==> src/rtl/conv_window_mac.sv <==
// Serial windowed multiply-accumulate behind the circular sample buffer: one tap per cycle, valid/ready result.
// Optional build macro CONV_RELU_EN clamps negative dot products to zero when the result is loaded.
module conv_window_mac #(
    parameter int Buffer_size = 24,
    parameter int N           = 8,
    parameter int ACC_W       = 20,
    localparam int IDX_W      = (N > 1) ? $clog2(N) : 1
) (
    input  logic                    clk,
    input  logic                    rst,
    input  logic                    win_valid,
    output logic                    win_ready,
    input  logic [7:0]              win_base,
    output logic [7:0]              read_addr [0:N-1],
    input  logic [7:0]              read_data [0:N-1],
    input  logic                    coef_we,
    input  logic [IDX_W-1:0]        coef_idx,
    input  logic [7:0]              coef_data,
    output logic                    out_valid,
    input  logic                    out_ready,
    output logic signed [ACC_W-1:0] out_data,
    output logic                    bad_base
);

    localparam logic [1:0] S_IDLE = 2'd0;
    localparam logic [1:0] S_ACC  = 2'd1;
    localparam logic [1:0] S_OUT  = 2'd2;

    logic [1:0]              state;
    logic [7:0]              base_reg;
    logic [IDX_W-1:0]        k;
    logic signed [ACC_W-1:0] acc;
    logic signed [ACC_W-1:0] acc_next;
    logic signed [ACC_W-1:0] result;
    logic signed [7:0]       coef [0:N-1];
    logic [8:0]              addr_sum [0:N-1];
    logic signed [16:0]      product;
    logic                    base_ok;

    assign win_ready = (state == S_IDLE);
    assign out_valid = (state == S_OUT);

    always_comb begin
        base_ok = ({1'b0, win_base} < 9'(Buffer_size));
    end

    // base_reg < Buffer_size and i < N <= Buffer_size, so one conditional subtract wraps correctly
    always_comb begin
        for (int i = 0; i < N; i++) begin
            addr_sum[i] = {1'b0, base_reg} + 9'(i);
            if (addr_sum[i] >= 9'(Buffer_size))
                read_addr[i] = 8'(addr_sum[i] - 9'(Buffer_size));
            else
                read_addr[i] = addr_sum[i][7:0];
        end
    end

    always_comb begin
        product  = $signed({1'b0, read_data[k]}) * coef[k];
        acc_next = acc + ACC_W'(product);
`ifdef CONV_RELU_EN
        result   = acc_next[ACC_W-1] ? '0 : acc_next;
`else
        result   = acc_next;
`endif
    end

    always_ff @(posedge clk or posedge rst) begin
        if (rst) begin
            state    <= S_IDLE;
            base_reg <= '0;
            k        <= '0;
            acc      <= '0;
            out_data <= '0;
            bad_base <= 1'b0;
        end else begin
            bad_base <= 1'b0;
            case (state)
                S_IDLE: begin
                    if (win_valid) begin
                        if (base_ok) begin
                            base_reg <= win_base;
                            acc      <= '0;
                            k        <= '0;
                            state    <= S_ACC;
                        end else begin
                            bad_base <= 1'b1;
                        end
                    end
                end
                S_ACC: begin
                    acc <= acc_next;
                    k   <= k + 1'b1;
                    if (k == IDX_W'(N - 1)) begin
                        out_data <= result;
                        state    <= S_OUT;
                    end
                end
                S_OUT: begin
                    if (out_ready)
                        state <= S_IDLE;
                end
                default: state <= S_IDLE;
            endcase
        end
    end

    // Kernel is frozen outside IDLE so every window sees one consistent set of taps
    always_ff @(posedge clk or posedge rst) begin
        if (rst) begin
            for (int i = 0; i < N; i++)
                coef[i] <= '0;
        end else if (coef_we && state == S_IDLE) begin
            coef[coef_idx] <= coef_data;
        end
    end

endmodule

==> config.mk <==
export PLATFORM = ihp-sg13g2
export DESIGN_NAME = conv_window_mac
export DESIGN_NICKNAME = d
export VERILOG_FILES = /design/src/rtl/conv_window_mac.sv
export SDC_FILE = /design/constraint.sdc
export NUM_CORES = 1
export LEC_CHECK = 0
export ABC_AREA = 1
export BUFFER_PORTS_ARGS = -buffer_cell sg13g2_buf_1
export CELL_PAD_IN_SITES_DETAIL_PLACEMENT = 2
export CELL_PAD_IN_SITES_GLOBAL_PLACEMENT = 2
export CORE_MARGIN = 20
export CORE_UTILIZATION = 39
export CTS_BUF_LIST = sg13g2_buf_4 sg13g2_buf_8
export CTS_CLUSTER_DIAMETER = 200
export DETAILED_ROUTE_END_ITERATION = 12
export GPL_TIMING_DRIVEN = 0
export PLACE_DENSITY_LB_ADDON = 0.1
export SYNTH_ARGS = -nofsm -noshare
export SYNTH_HDL_FRONTEND = slang
export SYNTH_SLANG_ARGS = --single-unit
==> constraint.sdc <==
create_clock -name clk -period 5.9 [get_ports clk]
set_input_delay 0.59 -clock clk [delete_from_list [all_inputs] [get_ports clk]]
set_output_delay 0.59 -clock clk [all_outputs]
set_load 0.05 [all_outputs]
==> ihp-sg13g2_excerpts/config.mk <==
# Excerpt of ihp-sg13g2/config.mk
# The design's config.mk overrides what is set with ?=.
export DONT_USE_CELLS += \
sg13g2_lgcp_1 \
sg13g2_sighold \
sg13g2_slgcp_1 \
sg13g2_dfrbp_2
export IO_PLACER_V ?= Metal2
export IO_PLACER_H ?= Metal3
export CORE_MARGIN ?= 17.5
export PLACE_DENSITY ?= 0.65
export MIN_ROUTING_LAYER    ?= Metal2
export MAX_ROUTING_LAYER    ?= Metal5
==> ihp-sg13g2_excerpts/tech.lef <==
# Excerpt of ihp-sg13g2/lef/sg13g2_tech.lef
LAYER Metal1
  TYPE ROUTING ;
  DIRECTION HORIZONTAL ;
  PITCH 0.42 ;
  WIDTH 0.16 ;
END Metal1
LAYER Metal2
  TYPE ROUTING ;
  DIRECTION VERTICAL ;
  PITCH 0.48 ;
  WIDTH 0.20 ;
END Metal2
LAYER Metal3
  TYPE ROUTING ;
  DIRECTION HORIZONTAL ;
  PITCH 0.42 ;
  WIDTH 0.20 ;
END Metal3
LAYER Metal4
  TYPE ROUTING ;
  DIRECTION VERTICAL ;
  PITCH 0.48 ;
  WIDTH 0.20 ;
END Metal4
LAYER Metal5
  TYPE ROUTING ;
  DIRECTION HORIZONTAL ;
  PITCH 0.42 ;
  WIDTH 0.20 ;
END Metal5
# Excerpt of ihp-sg13g2/lef/sg13g2_stdcell.lef
SITE CoreSite
  CLASS CORE ;
  SIZE 0.48 BY 3.78 ;
END CoreSite
==> ihp-sg13g2_excerpts/setRC.tcl <==
# Excerpt of ihp-sg13g2/setRC.tcl
# kohm/um and pF/um, for estimates until the routed wires are extracted.
set_layer_rc -layer Metal2 -resistance 2.53519E-03 -capacitance 1.69121E-04
set_layer_rc -layer Metal3 -resistance 1.54329E-03 -capacitance 1.82832E-04
set_layer_rc -layer Metal4 -resistance 6.31424E-04 -capacitance 1.66454E-04
set_layer_rc -layer Metal5 -resistance 6.84051E-04 -capacitance 8.57431E-05
set_wire_rc -signal -resistance 2.07259E-03 -capacitance 1.73072E-04
set_wire_rc -clock -resistance 2.48603E-03 -capacitance 1.44812E-04
==> ihp-sg13g2_excerpts/cells.lib <==
/* An excerpt, not the whole library; the values are those that the flow read. It holds, for a
   selection of cell families, the type with the most total area after synthesis of the first run.
   It also covers part of the worst setup path after synthesis of the first run. Delay tables are
   given for some arcs of that path. Further tables are examples, with their first few index points
   only. Other cells, attributes and tables are omitted. */
/* ihp-sg13g2/lib/sg13g2_stdcell_typ_1p20V_25C.lib */
library (sg13g2_stdcell_typ_1p20V_25C) {
  delay_model : table_lookup;
  capacitive_load_unit (1,pf);
  leakage_power_unit : "1pW";
  time_unit : "1ns";
  voltage_unit : "1V";
  nom_temperature : 25;
  nom_voltage : 1.2;
  operating_conditions (sg13g2_stdcell_typ_1p20V_25C) {
    process : 1;
    temperature : 25;
    voltage : 1.2;
  }
  power_lut_template (POWER_7x7ds1) {
    variable_1 : input_transition_time;
    variable_2 : total_output_net_capacitance;
  }
  lu_table_template (TIMING_DELAY_7x7ds1) {
    variable_1 : input_net_transition;
    variable_2 : total_output_net_capacitance;
  }
  power_lut_template (passive_POWER_7x1ds1) {
    variable_1 : input_transition_time;
  }
  cell (sg13g2_dfrbpq_1) {
    area : 48.9888;
    cell_leakage_power : 510.516;
    pin (Q) {
      direction : "output";
      function : "IQ";
    }
    pin (CLK) {
      direction : "input";
      capacitance : 0.00276968;
      rise_capacitance : 0.00296935;
      fall_capacitance : 0.00253673;
      internal_power () {
        rise_power (passive_POWER_7x1ds1) {
          index_1 ("0.0186, 0.0966");
          values ( \
            "0.0110468, 0.0106605" \
          );
        }
      }
    }
    pin (D) {
      direction : "input";
      capacitance : 0.00141962;
      rise_capacitance : 0.00140953;
      fall_capacitance : 0.00142972;
    }
    pin (RESET_B) {
      direction : "input";
      capacitance : 0.00508666;
      rise_capacitance : 0.00509659;
      fall_capacitance : 0.00507838;
    }
    ff (IQ,IQN) {
      clear : "RESET_B'";
      clocked_on : "CLK";
      next_state : "D";
    }
  }
  cell (sg13g2_inv_4) {
    area : 10.8864;
    pin (Y) {
      direction : "output";
      function : "!(A)";
      timing () {
        related_pin : "A";
        timing_sense : negative_unate;
        timing_type : combinational;
        cell_rise (TIMING_DELAY_7x7ds1) {
          index_1 ("0.0186, 0.0966, 0.174, 0.3294, 0.6408, 1.263, 2.5074");
          index_2 ("0.001, 0.0936, 0.156, 0.2592, 0.432, 0.72, 1.2");
          values ( \
            "0.01671, 0.0844096, 0.127816, 0.19952, 0.319393, 0.519524, 0.852236", \
            "0.031066, 0.126824, 0.17191, 0.243966, 0.363921, 0.563875, 0.897199", \
            "0.0379709, 0.16034, 0.210845, 0.285806, 0.406411, 0.6062, 0.939507", \
            "0.0459545, 0.212193, 0.275806, 0.363018, 0.491678, 0.694287, 1.02737", \
            "0.0547583, 0.287164, 0.373185, 0.487323, 0.642389, 0.864387, 1.20605", \
            "0.0626853, 0.384039, 0.507319, 0.662527, 0.868879, 1.14411, 1.53181", \
            "0.0663318, 0.503964, 0.678712, 0.903827, 1.19042, 1.56368, 2.05668" \
          );
        }
      }
    }
    pin (A) {
      direction : "input";
      capacitance : 0.0112211;
      rise_capacitance : 0.0114223;
      fall_capacitance : 0.0110198;
    }
  }
  cell (sg13g2_nand2_1) {
    area : 7.2576;
    cell_leakage_power : 81.2456;
    pin (Y) {
      direction : "output";
      function : "!(A*B)";
      internal_power () {
        related_pin : "B";
        rise_power (POWER_7x7ds1) {
          index_1 ("0.0186, 0.0966");
          index_2 ("0.001, 0.0234");
          values ( \
            "0.00191815, 0.00206323", \
            "0.00176814, 0.00192937" \
          );
        }
      }
    }
    pin (A) {
      direction : "input";
      capacitance : 0.00288593;
      rise_capacitance : 0.00292764;
      fall_capacitance : 0.00284422;
    }
    pin (B) {
      direction : "input";
      capacitance : 0.00297812;
      rise_capacitance : 0.00309603;
      fall_capacitance : 0.0028602;
    }
  }
  cell (sg13g2_nand2_2) {
    area : 10.8864;
    pin (Y) {
      direction : "output";
      function : "!(A*B)";
      timing () {
        related_pin : "B";
        timing_sense : negative_unate;
        timing_type : combinational;
        cell_fall (TIMING_DELAY_7x7ds1) {
          index_1 ("0.0186, 0.0966, 0.174, 0.3294, 0.6408, 1.263, 2.5074");
          index_2 ("0.001, 0.0468, 0.078, 0.1296, 0.216, 0.36, 0.6");
          values ( \
            "0.0335398, 0.133185, 0.199677, 0.309473, 0.493418, 0.799786, 1.31017", \
            "0.0573555, 0.170153, 0.237361, 0.347459, 0.53152, 0.838136, 1.34871", \
            "0.0707263, 0.201703, 0.271956, 0.383336, 0.567648, 0.874229, 1.38559", \
            "0.0874377, 0.253501, 0.332187, 0.450887, 0.638709, 0.946017, 1.45676", \
            "0.109149, 0.33448, 0.431088, 0.567201, 0.771483, 1.08904, 1.60204", \
            "0.141235, 0.454795, 0.580609, 0.752435, 0.993675, 1.34648, 1.8855", \
            "0.190172, 0.620193, 0.797667, 1.02807, 1.33693, 1.76615, 2.37824" \
          );
        }
      }
    }
    pin (A) {
      direction : "input";
      capacitance : 0.00559162;
      rise_capacitance : 0.00568422;
      fall_capacitance : 0.00549903;
    }
    pin (B) {
      direction : "input";
      capacitance : 0.00571313;
      rise_capacitance : 0.00595231;
      fall_capacitance : 0.00547395;
    }
  }
  cell (sg13g2_nor2_1) {
    area : 7.2576;
    cell_leakage_power : 82.9235;
    pin (Y) {
      direction : "output";
      function : "!(A+B)";
    }
    pin (A) {
      direction : "input";
      capacitance : 0.00304068;
      rise_capacitance : 0.00301218;
      fall_capacitance : 0.00306918;
    }
    pin (B) {
      direction : "input";
      capacitance : 0.00291906;
      rise_capacitance : 0.00299277;
      fall_capacitance : 0.00284534;
    }
  }
  cell (sg13g2_o21ai_1) {
    area : 9.072;
    cell_leakage_power : 126.64;
    pin (Y) {
      direction : "output";
      function : "!((A1+A2)*B1)";
    }
    pin (A1) {
      direction : "input";
      capacitance : 0.00337155;
      rise_capacitance : 0.00346418;
      fall_capacitance : 0.00327892;
    }
    pin (A2) {
      direction : "input";
      capacitance : 0.0033406;
      rise_capacitance : 0.00352754;
      fall_capacitance : 0.00315366;
    }
    pin (B1) {
      direction : "input";
      capacitance : 0.00320963;
      rise_capacitance : 0.00329962;
      fall_capacitance : 0.00311964;
    }
  }
}
# Cells and area after synthesis of the first run, for the excerpt's cell types
# synth_cells_by_type
cell_type	n	total_area_um2
dfrbpq_1	118	5780.7
nand2_1	290	2104.7
nor2_1	186	1349.9
o21ai_1	145	1315.4
nand2_2	40	435.5
inv_4	3	32.7
other types (28)	792	7738.1
all cells	1574	18757.0

# Cell delays on the worst setup path before layout of the first run
# No wires, ideal clock.
# synth_path_start
path_kind	input -> register
port_arrival_ns	0.5900
# synth_path_arcs
cell_type	arc	edge_in_out	input_transition_ns	fanout	load_cap_pF	cell_delay_ns	out_arrival_ns
nand2b_1	A_N to Y	rise to rise	0.0000	1	0.0031	0.0503	0.6403
nand3_1	B to Y	rise to fall	0.0281	1	0.0029	0.0678	0.7081
nand2_1	B to Y	fall to rise	0.0503	1	0.0060	0.0526	0.7607
nand2_2	B to Y	rise to fall	0.0434	8	0.0346	0.1174	0.8781
inv_4	A to Y	fall to rise	0.1142	7	0.0237	0.0576	0.9357
nand2_1	A to Y	rise to fall	0.0473	2	0.0079	0.0697	1.0054
xnor2_1	B to Y	fall to fall	0.0623	2	0.0081	0.1193	1.1247
xnor2_1	B to Y	fall to fall	0.0698	2	0.0079	0.1216	1.2463
xnor2_1	B to Y	fall to fall	0.0713	2	0.0073	0.1196	1.3658
xnor2_1	B to Y	fall to fall	0.0684	2	0.0073	0.1185	1.4843
xnor2_1	B to Y	fall to fall	0.0690	2	0.0078	0.1208	1.6051
xnor2_1	B to Y	fall to fall	0.0676	2	0.0079	0.1207	1.7258
(+6 left out)	--	--	--	--	--	--	--
nand2_2	A to Y	fall to rise	0.0654	2	0.0059	0.0402	2.5010
nand3_1	A to Y	rise to fall	0.0314	2	0.0084	0.0936	2.5945
nand2_2	A to Y	fall to rise	0.0952	2	0.0055	0.0474	2.6419
nand3_1	A to Y	rise to fall	0.0366	2	0.0083	0.0954	2.7373
nand2_2	A to Y	fall to rise	0.0948	2	0.0088	0.0539	2.7912
nand2_2	A to Y	rise to fall	0.0427	1	0.0055	0.0447	2.8359
nand2_2	A to Y	fall to rise	0.0349	3	0.0121	0.0416	2.8776
nand2_2	A to Y	rise to fall	0.0469	2	0.0083	0.0527	2.9302
nand2_2	A to Y	fall to rise	0.0501	2	0.0109	0.0444	2.9746
xor2_1	B to X	rise to rise	0.0444	1	0.0057	0.1122	3.0868
nand2_2	A to Y	rise to fall	0.0775	2	0.0063	0.0569	3.1438
o21ai_1	A2 to Y	fall to rise	0.0418	1	0.0014	0.0702	3.2139
# synth_path_end
arrival_time_ns	3.2139
required_ns	5.7721
slack_ns	2.5582

==> impl_metrics.json, run 1 <==
{
  "outcome": "complete, but fails checks",
  "violations": "max-fanout violations",
  "syn_area_per_cell_um2": 11.9,
  "r2r_slack_ns": 1.11,
  "finalWeightedCongestion": 0.542,
  "netlist_area_um2": 18800,
  "nFillCells": 3355,
  "rows": 57,
  "grt_pass1_wl_um": 91700,
  "clk_pin_slew_ns": 0.03,
  "clock_sinks": 118,
  "antenna_found_initial": 0,
  "cts_tree": "done",
  "fin_nets": 1954,
  "die_y_um": 259,
  "hold_buffers": 0,
  "largest_reg_flops": 64,
  "path_class": "reg -> reg",
  "critPathMaxFanout": 8,
  "fanout_violations": 1,
  "cts-root-buf": "buf_8",
  "ys_types": 34,
  "place_ws_ns": 1.15,
  "wl_um": 61500,
  "netlist_instances": 1574,
  "drv_cap": 0,
  "slew_violations": 0,
  "min-delay-start": "out_data[7]",
  "grt-busiest-layer": "Metal2",
  "io_pins": 175,
  "crit_path_end_kind": "register",
  "syn_nets": 1662,
  "synth_seq_area_share_pct": 30.8,
  "worst_slew_pin_slew_ns": 0.859,
  "metal4_usage_pct": 0.434,
  "drc": 0,
  "vias_per_cell": 6.00,
  "grt_max_degree": 17,
  "stdcell_area_um2": 21700,
  "die_w_um": 259,
  "synth-seq-cells": 118,
  "whs_path_depth": 2,
  "ys.warnings.count": 1,
  "diodes": 0,
  "fin_tns_setup_ns": 0,
  "yosysTopAreaCell": "dfrbpq_1",
  "synth_ff_type": "dfrbpq_1",
  "reg.largest.list": "coef (64), acc (20), out_data (20)",
  "cp-start-kind": "register",
  "htree_levels": 5,
  "synth_top_area_share_pct": 30.8,
  "top_register": "coef",
  "via_count": 11248,
  "holdPathEnd": "out_data[7]",
  "fin_crit_sh_pct": 81.2,
  "crit_arrival_ns": 4.96,
  "hpwl_um": 50700,
  "rr_startpoint": "k[1]",
  "synth.area.top_cells": "dfrbpq_1 31%, nand2_1 11%, nor2_1 7.2%, o21ai_1 7.0%, xnor2_1 5.6%",
  "ant_nets": 0,
  "cp_common_cell": "xnor2_1",
  "cts_inserted_buffers": 49,
  "start_util_pct": 39.8,
  "tap_cells": 0,
  "r2r_end": "acc[19]",
  "clock_latency_ns": 0.31,
  "area_delta_synth_final_pct": 15.8,
  "skew_ns": 0.0151,
  "finalSetupViolations": 0,
  "crit_slowest_cell": "buf_1",
  "grt_pass1_vias": 12007,
  "relSlewSlack_pct": 65.7,
  "die_area_um2": 67200,
  "drive_gt1_share_pct": 8.75,
  "ctsResizeCount": 0,
  "crit_required_ns": 6.08,
  "period_needed_ns": 4.79,
  "place_area_um2": 20500,
  "cts_setup_buffers": 0,
  "numPortBuffers": 174,
  "grtUsagemetal2_pct": 30.3,
  "gr-total-overflow": 0,
  "cp_slowest_stage_delay_ns": 0.26,
  "rsz0062_at_grt": "false",
  "drt_first_pass_iters": 5,
  "hold_class": "reg -> reg",
  "post_drt_wl_per_cell_um": 32.8,
  "fin_ws_ns": 1.11,
  "grt_util_all_layers_pct": 11.9,
  "hold_violations": 0,
  "drtIter0Drc": 516,
  "core_um2": 47200,
  "fmax_mhz": 209,
  "globalRoutemetal3Util_pct": 18.2,
  "reg2regPathDepth": 36,
  "clockBufferDepth": 3
}
-- area by class of cell --
cell class	instances	area, um^2	area share [%]
multi-input cells	1201	11000	50.6
flip-flops and latches	118	5780	26.6
repair buffers	241	1750	8.05
clock buffers	49	1160	5.32
plain buffers	86	1030	4.72
inverters	169	971	4.47
clock inverters	10	54.4	0.251
-- layout by cell type (no fill, tap or decap), types with 64 or more instances in the layout --
cell type	count
nor2_1	186
nand3_1	113
inv_1	169
xnor2_1	73
dfrbpq_1	118
buf_8	64
nand2_1	290
o21ai_1	145
a21oi_1	98
buf_1	298
-- cell usage after synthesis, drive strengths merged, types with 10 or more instances --
cell type	n
a21o	10
a21oi	103
and2	14
buf	86
dfrbpq	118
inv	169
nand2	330
nand2b	51
nand3	113
nor2	211
nor2b	51
nor3	26
o21ai	145
xnor2	73
xor2	48
-- layer usage --
| metal | vias up | part of all wire (%) | wire, um |
|---|---|---|---|
| Metal3 | 223 | 42 | 25900 |
| Metal4 | 0 | 3.7 | 2250 |
| Metal1 | 5663 | - | - |
| Metal5 | - | 0 | 0 |
| Metal2 | 5362 | 54 | 33300 |
-- how the worst max path moves through the flow --
stage,from,endpoint,slack (ns),cells past startpoint
final,k[1],acc[19],1.11,36
after detailed placement,k[2],acc[19],1.15,38
after CTS,k[2],acc[19],1.11,35
after global routing,k[2],acc[19],0.62,38
after global placement,read_data[62],out_data[18],1.93,35
after floorplan,read_data[50],out_data[18],2.56,30
-- stage by stage --
stage | std cells | hold slack, ns | util (%)
2_1_floorplan | 1574 | 0.266 | -
3_3_place_gp | 1748 | 0.276 | 42.5
3_5_place_dp | 1815 | 0.279 | 43.5
4_1_cts | 1874 | 0.288 | 46.0
5_1_grt | 1874 | 0.303 | 46.0
6_report | 1874 | 0.286 | 46.0
-- logic make-up (layout without fill, tap and decap cells) --
| family | count (synthesis) | after routing | synth area share [%] |
|---|---|---|---|
| AND/OR/NAND/NOR | 812 | 812 | 35.7 |
| AO/OA/AOI/OAI | 268 | 268 | 13.4 |
| buffers and inverters | 255 | 555 | 10.6 |
| XOR/XNOR | 121 | 121 | 9.36 |
| flip-flops | 118 | 118 | 30.8 |
-- critical path: cells and delay by family, from the launching register on --
kind,cells,cell delay (ns)
xor+xnor,10,1.42
compound gates,1,0.20
simple gates,17,1.61
flops,1,0.21
buf+inv,8,1.20
Power of run 1 is left out: the tool's default activity adds up to more than one toggle a clock period on the data nets, which glitch-free logic cannot reach.
==> run 2, diff against run 1 <==
--- a/config.mk
+++ b/config.mk
@@ -5,7 +5,7 @@
 export SDC_FILE = /design/constraint.sdc
 export NUM_CORES = 1
 export LEC_CHECK = 0
-export ABC_AREA = 1
+export ABC_AREA = 0
 export BUFFER_PORTS_ARGS = -buffer_cell sg13g2_buf_1
 export CELL_PAD_IN_SITES_DETAIL_PLACEMENT = 2
 export CELL_PAD_IN_SITES_GLOBAL_PLACEMENT = 2
==> constraint.sdc (replaced) <==
create_clock -name clk -period 4.9 [get_ports clk]
set_input_delay 0.49 -clock clk [delete_from_list [all_inputs] [get_ports clk]]
set_output_delay 0.49 -clock clk [all_outputs]
set_load 0.05 [all_outputs]
==> run 2 against run 1 <==
Final cell count fell by 21%. Die area down 3.9%. Via count shrank 17%. Routed wire length is 15% lower. The run still ends with max-fanout violations unresolved. Core utilization is 1.3 points higher. Non-clock buffer count increased by 51. Synthesized area down 4.7%. Flip-flop and latch count is the same. Worst setup slack got worse by 0.77 ns. First-iteration DRC count down 24%. Global-route usage decreased by 1.5 points. Sequential share of layout area increased by 0.90 points.
==> impl_metrics.json, run 2 <==
{
  "layout_common_cells": "325 x buf_1, 142 x nand2_1, 118 x dfrbpq_1",
  "synth_mux_area_share_pct": 17.3,
  "critPathMaxFanout": 8,
  "gr-total-overflow": 0,
  "synth_compound_area_share_pct": 12.2,
  "ys.warnings.count": 1,
  "drtIter0Drc": 393,
  "via_count": 9365,
  "hold_violations": 0,
  "grt_max_degree": 17,
  "tap_cells": 0,
  "die_y_um": 254,
  "crit_arrival_ns": 4.72,
  "relSlewSlack_pct": 71.7,
  "drt_first_pass_iters": 4,
  "path_class": "reg -> reg",
  "synth_seq_area_share_pct": 32.3,
  "cp-start-kind": "register",
  "antenna_found_initial": 0,
  "io_pins": 175,
  "slew_violations": 0,
  "drv_cap": 0,
  "finalWeightedCongestion": 0.601,
  "fin_nets": 1556,
  "synth-xor-area-share_pct": 11.4,
  "clockBufferDepth": 3,
  "syn_nets": 1248,
  "numPortBuffers": 166,
  "synth.area.top_cells": "dfrbpq_1 32%, mux2_1 10%, xnor2_1 8.3%, mux4_1 6.8%, nand2_1 5.8%",
  "yosysTopAreaCell": "dfrbpq_1",
  "ant_nets": 0,
  "synth-seq-cells": 118,
  "rows": 55,
  "reg.largest.list": "coef (64), acc (20), out_data (20)",
  "nFillCells": 2964,
  "die_w_um": 254,
  "violations": "max-fanout violations",
  "netlist_instances": 1160,
  "top_register": "coef",
  "clock_sinks": 118,
  "hold_class": "reg -> reg",
  "fin_crit_sh_pct": 93.0,
  "syn_area_per_cell_um2": 15.4,
  "crit_required_ns": 5.06,
  "synth_common_cells": "142 x nand2_1, 118 x dfrbpq_1, 109 x o21ai_1, 102 x xnor2_1, 99 x mux2_1",
  "grt_pass1_vias": 10027,
  "skew_ns": 0.0149,
  "fmax_mhz": 219,
  "synth_ff_type": "dfrbpq_1",
  "vias_per_cell": 6.34,
  "core_um2": 44400,
  "hpwl_um": 40800,
  "clk_pin_slew_ns": 0.02,
  "finalSetupViolations": 0,
  "fanout_violations": 1,
  "area_delta_synth_final_pct": 17.5,
  "period_needed_ns": 4.56,
  "htree_levels": 5,
  "synth_comb_area_leader": "simple AND/OR/NAND/NOR gates",
  "ys_types": 35,
  "netlist_area_um2": 17900,
  "post_drt_wl_per_cell_um": 35.5,
  "yosysMostFrequentCell": "nand2_1",
  "cts_inserted_buffers": 49,
  "outcome": "complete, but fails checks",
  "multi_input_area_um2": 10600,
  "mostFrequentLayoutCell": "buf_1",
  "drive_gt1_share_pct": 7.52,
  "die_area_um2": 64600,
  "start_util_pct": 40.3,
  "regArea_um2": 5780,
  "drc": 0,
  "crit_slowest_cell": "dfrbpq_1",
  "clock_latency_ns": 0.31,
  "worst_slew_pin_slew_ns": 0.708,
  "dp.cells": 1401,
  "r2r_slack_ns": 0.34,
  "diodes": 0,
  "crit_path_end_kind": "register",
  "wl_um": 52400,
  "yosys.area_share.simple_pct": 18.3,
  "cp_slowest_stage_delay_ns": 0.21,
  "synth_top_area_share_pct": 32.3,
  "final_cells": 1476,
  "largest_reg_flops": 64,
  "cts-root-buf": "buf_8",
  "grt_util_all_layers_pct": 10.4,
  "cts_tree": "done",
  "cp_common_cell": "o21ai_1",
  "grt_pass1_wl_um": 77600
}
[run 2: changes by cell type in the layout (fill, tap and decap cells not counted), sizes merged, moves of 24 or more]
cell | previous run | this run
mux2 | 0 | 103
mux4 | 0 | 32
o21ai | 145 | 109
nand2b | 51 | 25
nand2 | 330 | 145
buf | 376 | 427
nor2 | 211 | 64
inv | 179 | 48
nand3 | 113 | 20
xnor2 | 73 | 102
a21oi | 103 | 52
nor2b | 51 | 27
[run 2: final timing paths]
path,start,endpoint,depth (start not counted)
min in group asynchronous,rst,coef[31],3
setup / recovery,k[2],out_data[18],31
setup reg to reg,k[2],out_data[18],31
hold reg to reg,out_data[14],out_data[14],2
hold / removal,out_data[14],out_data[14],2
max in group asynchronous,rst,acc[15],7
[run 2: logic make-up (layout without fill, tap and decap cells)]
family,after synthesis,in the layout
xor gates and xnor gates,140,140
DFF,118,118
buffers and inverters,159,475
AOI/OAI and AO/OA,220,220
and+or+nand+nor,388,388
muxes,135,135
[run 2: final cells by class]
class,count,share of cell area [%]
sequential,118,27.5
clock inverter,10,0.259
multi-input combinational,883,50.4
buffer,121,6.25
inverter,38,0.985
clock buffer,49,5.50
timing repair buffer,257,9.10
[run 2: timing repair]
| item | in CTS | in global routing |
|---|---|---|
| endpoints found under the setup margin | 8 | 12 |
| cloned | 0 | 0 |
| pin swaps | 1 | 12 |
| resized for setup | 2 | 9 |
| hold buffers | 0 | 0 |
| setup buffers | 1 | 15 |
[run 2: per-layer routing]
layer / share of wire [%] / GRT usage [%] / vias up / wire (um)
Metal1: - / - / 4718 / -
Metal2: 58 / 27.5 / 4546 / 30200
Metal3: 41 / 15.5 / 101 / 21600
Metal4: 1.2 / 0.0669 / 0 / 612
Metal5: 0 / 0 / - / 0
[run 2: worst max-delay path: cells and delay by family, from the launching register on]
kind,cells,cell delay [ns]
DFF,1,0.21
xor gates and xnor gates,3,0.40
and+or+nand+nor,7,0.84
AOI/OAI and AO/OA,9,1.21
buffers and inverters,10,1.43
muxes,2,0.28
[run 2: through the flow]
stage / setup slack, ns / hold WS (ns) / setup TNS [ns] / instance area [um^2] / utilization (%)
floorplan: 1.46 / 0.263 / 0 / 17900 / -
global placement: 0.586 / 0.270 / 0 / 19100 / 43.0
detailed placement: -0.237 / 0.274 / -1.16 / 19600 / 44.2
CTS: 0.00593 / 0.281 / 0 / 20900 / 47.0
global route: -0.0153 / 0.298 / -0.0268 / 21000 / 47.3
finish: 0.344 / 0.277 / 0 / 21000 / 47.3
Power of run 2 is left out for the same reason.
==> run 3, diff against run 2 <==
--- a/config.mk
+++ b/config.mk
@@ -9,6 +9,7 @@
 export BUFFER_PORTS_ARGS = -buffer_cell sg13g2_buf_1
 export CELL_PAD_IN_SITES_DETAIL_PLACEMENT = 2
 export CELL_PAD_IN_SITES_GLOBAL_PLACEMENT = 2
+export CORE_ASPECT_RATIO = 0.75
 export CORE_MARGIN = 20
 export CORE_UTILIZATION = 39
 export CTS_BUF_LIST = sg13g2_buf_4 sg13g2_buf_8
==> run 3 against run 2 <==
Largest cell class unchanged. Highest routed layer is now Metal5. Via count fell by 0.27%. The flow still finishes with violations (max-fanout violations). Non-clock buffer count is 12 higher. Clock-buffer cell count stayed put. Fmax up 0.27%. Critical endpoint is now out_data[19].
==> impl_metrics.json, run 3 (synthesis gave the netlist of run 2 again) <==
{
  "outcome": "complete, but fails checks",
  "violations": "max-fanout violations",
  "vias_per_cell": 6.28,
  "fin_crit_sh_pct": 92.7,
  "cts_inserted_buffers": 49,
  "crit_slowest_cell": "xor2_1",
  "antenna_found_initial": 0,
  "cts_tree": "done",
  "start_util_pct": 40.0,
  "io_pins": 175,
  "dp.cells": 1403,
  "clock_latency_ns": 0.31,
  "htree_levels": 5,
  "clock_sinks": 118,
  "slew_violations": 0,
  "fanout_violations": 1,
  "diodes": 0,
  "numPortBuffers": 166,
  "gr-total-overflow": 0,
  "crit_arrival_ns": 4.71,
  "fin_nets": 1568,
  "period_needed_ns": 4.54,
  "path_class": "reg -> reg",
  "die_y_um": 225,
  "die_area_um2": 64800,
  "top_layer": "Metal5",
  "wl_metal3_um": 25000,
  "top_register": "coef",
  "drtIter0Drc": 319,
  "finalSetupViolations": 0,
  "wl_um": 52600,
  "core_um2": 44800,
  "drive_gt1_share_pct": 7.53,
  "grt_util_all_layers_pct": 10.5,
  "place_ws_ns": -0.166,
  "drc": 0,
  "hold_violations": 0,
  "relSlewSlack_pct": 82.1,
  "final_cells": 1488,
  "critPathMaxFanout": 8,
  "grt_max_degree": 17,
  "hold_class": "reg -> reg",
  "mostFrequentLayoutCell": "buf_1",
  "hpwl_um": 41200,
  "layout_common_cells": "337 x buf_1, 142 x nand2_1, 118 x dfrbpq_1",
  "grt_pass1_wl_um": 77900,
  "reg.largest.list": "coef (64), acc (20), out_data (20)",
  "ant_nets": 0,
  "clockBufferDepth": 3,
  "cts-root-buf": "buf_8",
  "via_count": 9340,
  "cp_slowest_stage_delay_ns": 0.26,
  "clk_pin_slew_ns": 0.03,
  "grt_pass1_vias": 10230,
  "skew_ns": 0.0198,
  "rows": 48,
  "tap_cells": 0,
  "cp_common_cell": "buf_2",
  "place_area_um2": 19600,
  "post_drt_wl_per_cell_um": 35.3,
  "area_delta_synth_final_pct": 18.0,
  "stdcell_area_um2": 21100,
  "fmax_mhz": 220,
  "drt-metal2-wl_um": 27000,
  "drv_cap": 0,
  "hold_buffers": 0,
  "crit_required_ns": 5.07,
  "drt_first_pass_iters": 5,
  "whs_ns": 0.281,
  "largest_reg_flops": 64,
  "wl_metal4_um": 524,
  "worst_slew_pin_slew_ns": 0.449,
  "die_w_um": 287,
  "crit_path_end_kind": "register",
  "cp-start-kind": "register",
  "finalWeightedCongestion": 0.557,
  "fin_ws_ns": 0.356
}
==> run 3: cell count changes in the layout (fill, tap and decap cells not counted) <==
| cell | delta |
|---|---|
| buf_4 | -1 |
| a21oi_1 | -1 |
| buf_1 | +12 |
| a21oi_2 | +1 |
| buf_8 | +1 |
==> run 3: path summary, 6_finish.rpt <==
check | from | endpoint | slack [ns] | cells after the start
max in group asynchronous | rst | out_data[10] | 3.18 | 7
min in group asynchronous | rst | state[1] | 0.61 | 3
min reg2reg | out_data[9] | out_data[9] | 0.28 | 2
min | out_data[9] | out_data[9] | 0.28 | 2
max | k[1] | out_data[19] | 0.36 | 30
max reg2reg | k[1] | out_data[19] | 0.36 | 30
==> run 3: through the flow <==
stage | setup TNS [ns] | util, %
finish | 0 | 47.2
global route | -0.0887 | 47.2
CTS | 0 | 46.6
detailed placement | -0.803 | 43.9
global placement | 0 | 42.6
floorplan | 0 | -
==> run 3: layout make-up <==
class	instances	area (um^2)
Clock buffer	49	1160
Buffer	121	1310
Multi-Input combinational cell	883	10600
Fill cell	2941	23700
Sequential cell	118	5780
Timing Repair Buffer	269	2010
Inverter	38	207
Clock inverter	10	54.4
==> run 3: what timing repair did <==
action / 4_1_cts / 5_1_grt
setup endpoints to repair: 7 / 11
setup buffers: 1 / 25
pin swaps: 2 / 11
gates cloned: 0 / 0
resized for setup: 3 / 9
==> run 3: critical path, delay by kind of cell, from the launching register on <==
| kind | cells | cell delay (ns) |
|---|---|---|
| AO/OA/AOI/OAI | 7 | 1.04 |
| AND/OR/NAND/NOR | 6 | 0.60 |
| buffers and inverters | 11 | 1.37 |
| multiplexers | 2 | 0.42 |
| XOR/XNOR | 4 | 0.76 |
| flip-flops | 1 | 0.18 |
==> run 3: metal layers <==
metal / GRT usage, % / vias up
Metal1: - / 4741
Metal3: 18.3 / 94
Metal2: 24.2 / 4503
Metal4: 0 / 2
Metal5: 0 / -
Power of run 3 is left out for the same reason.
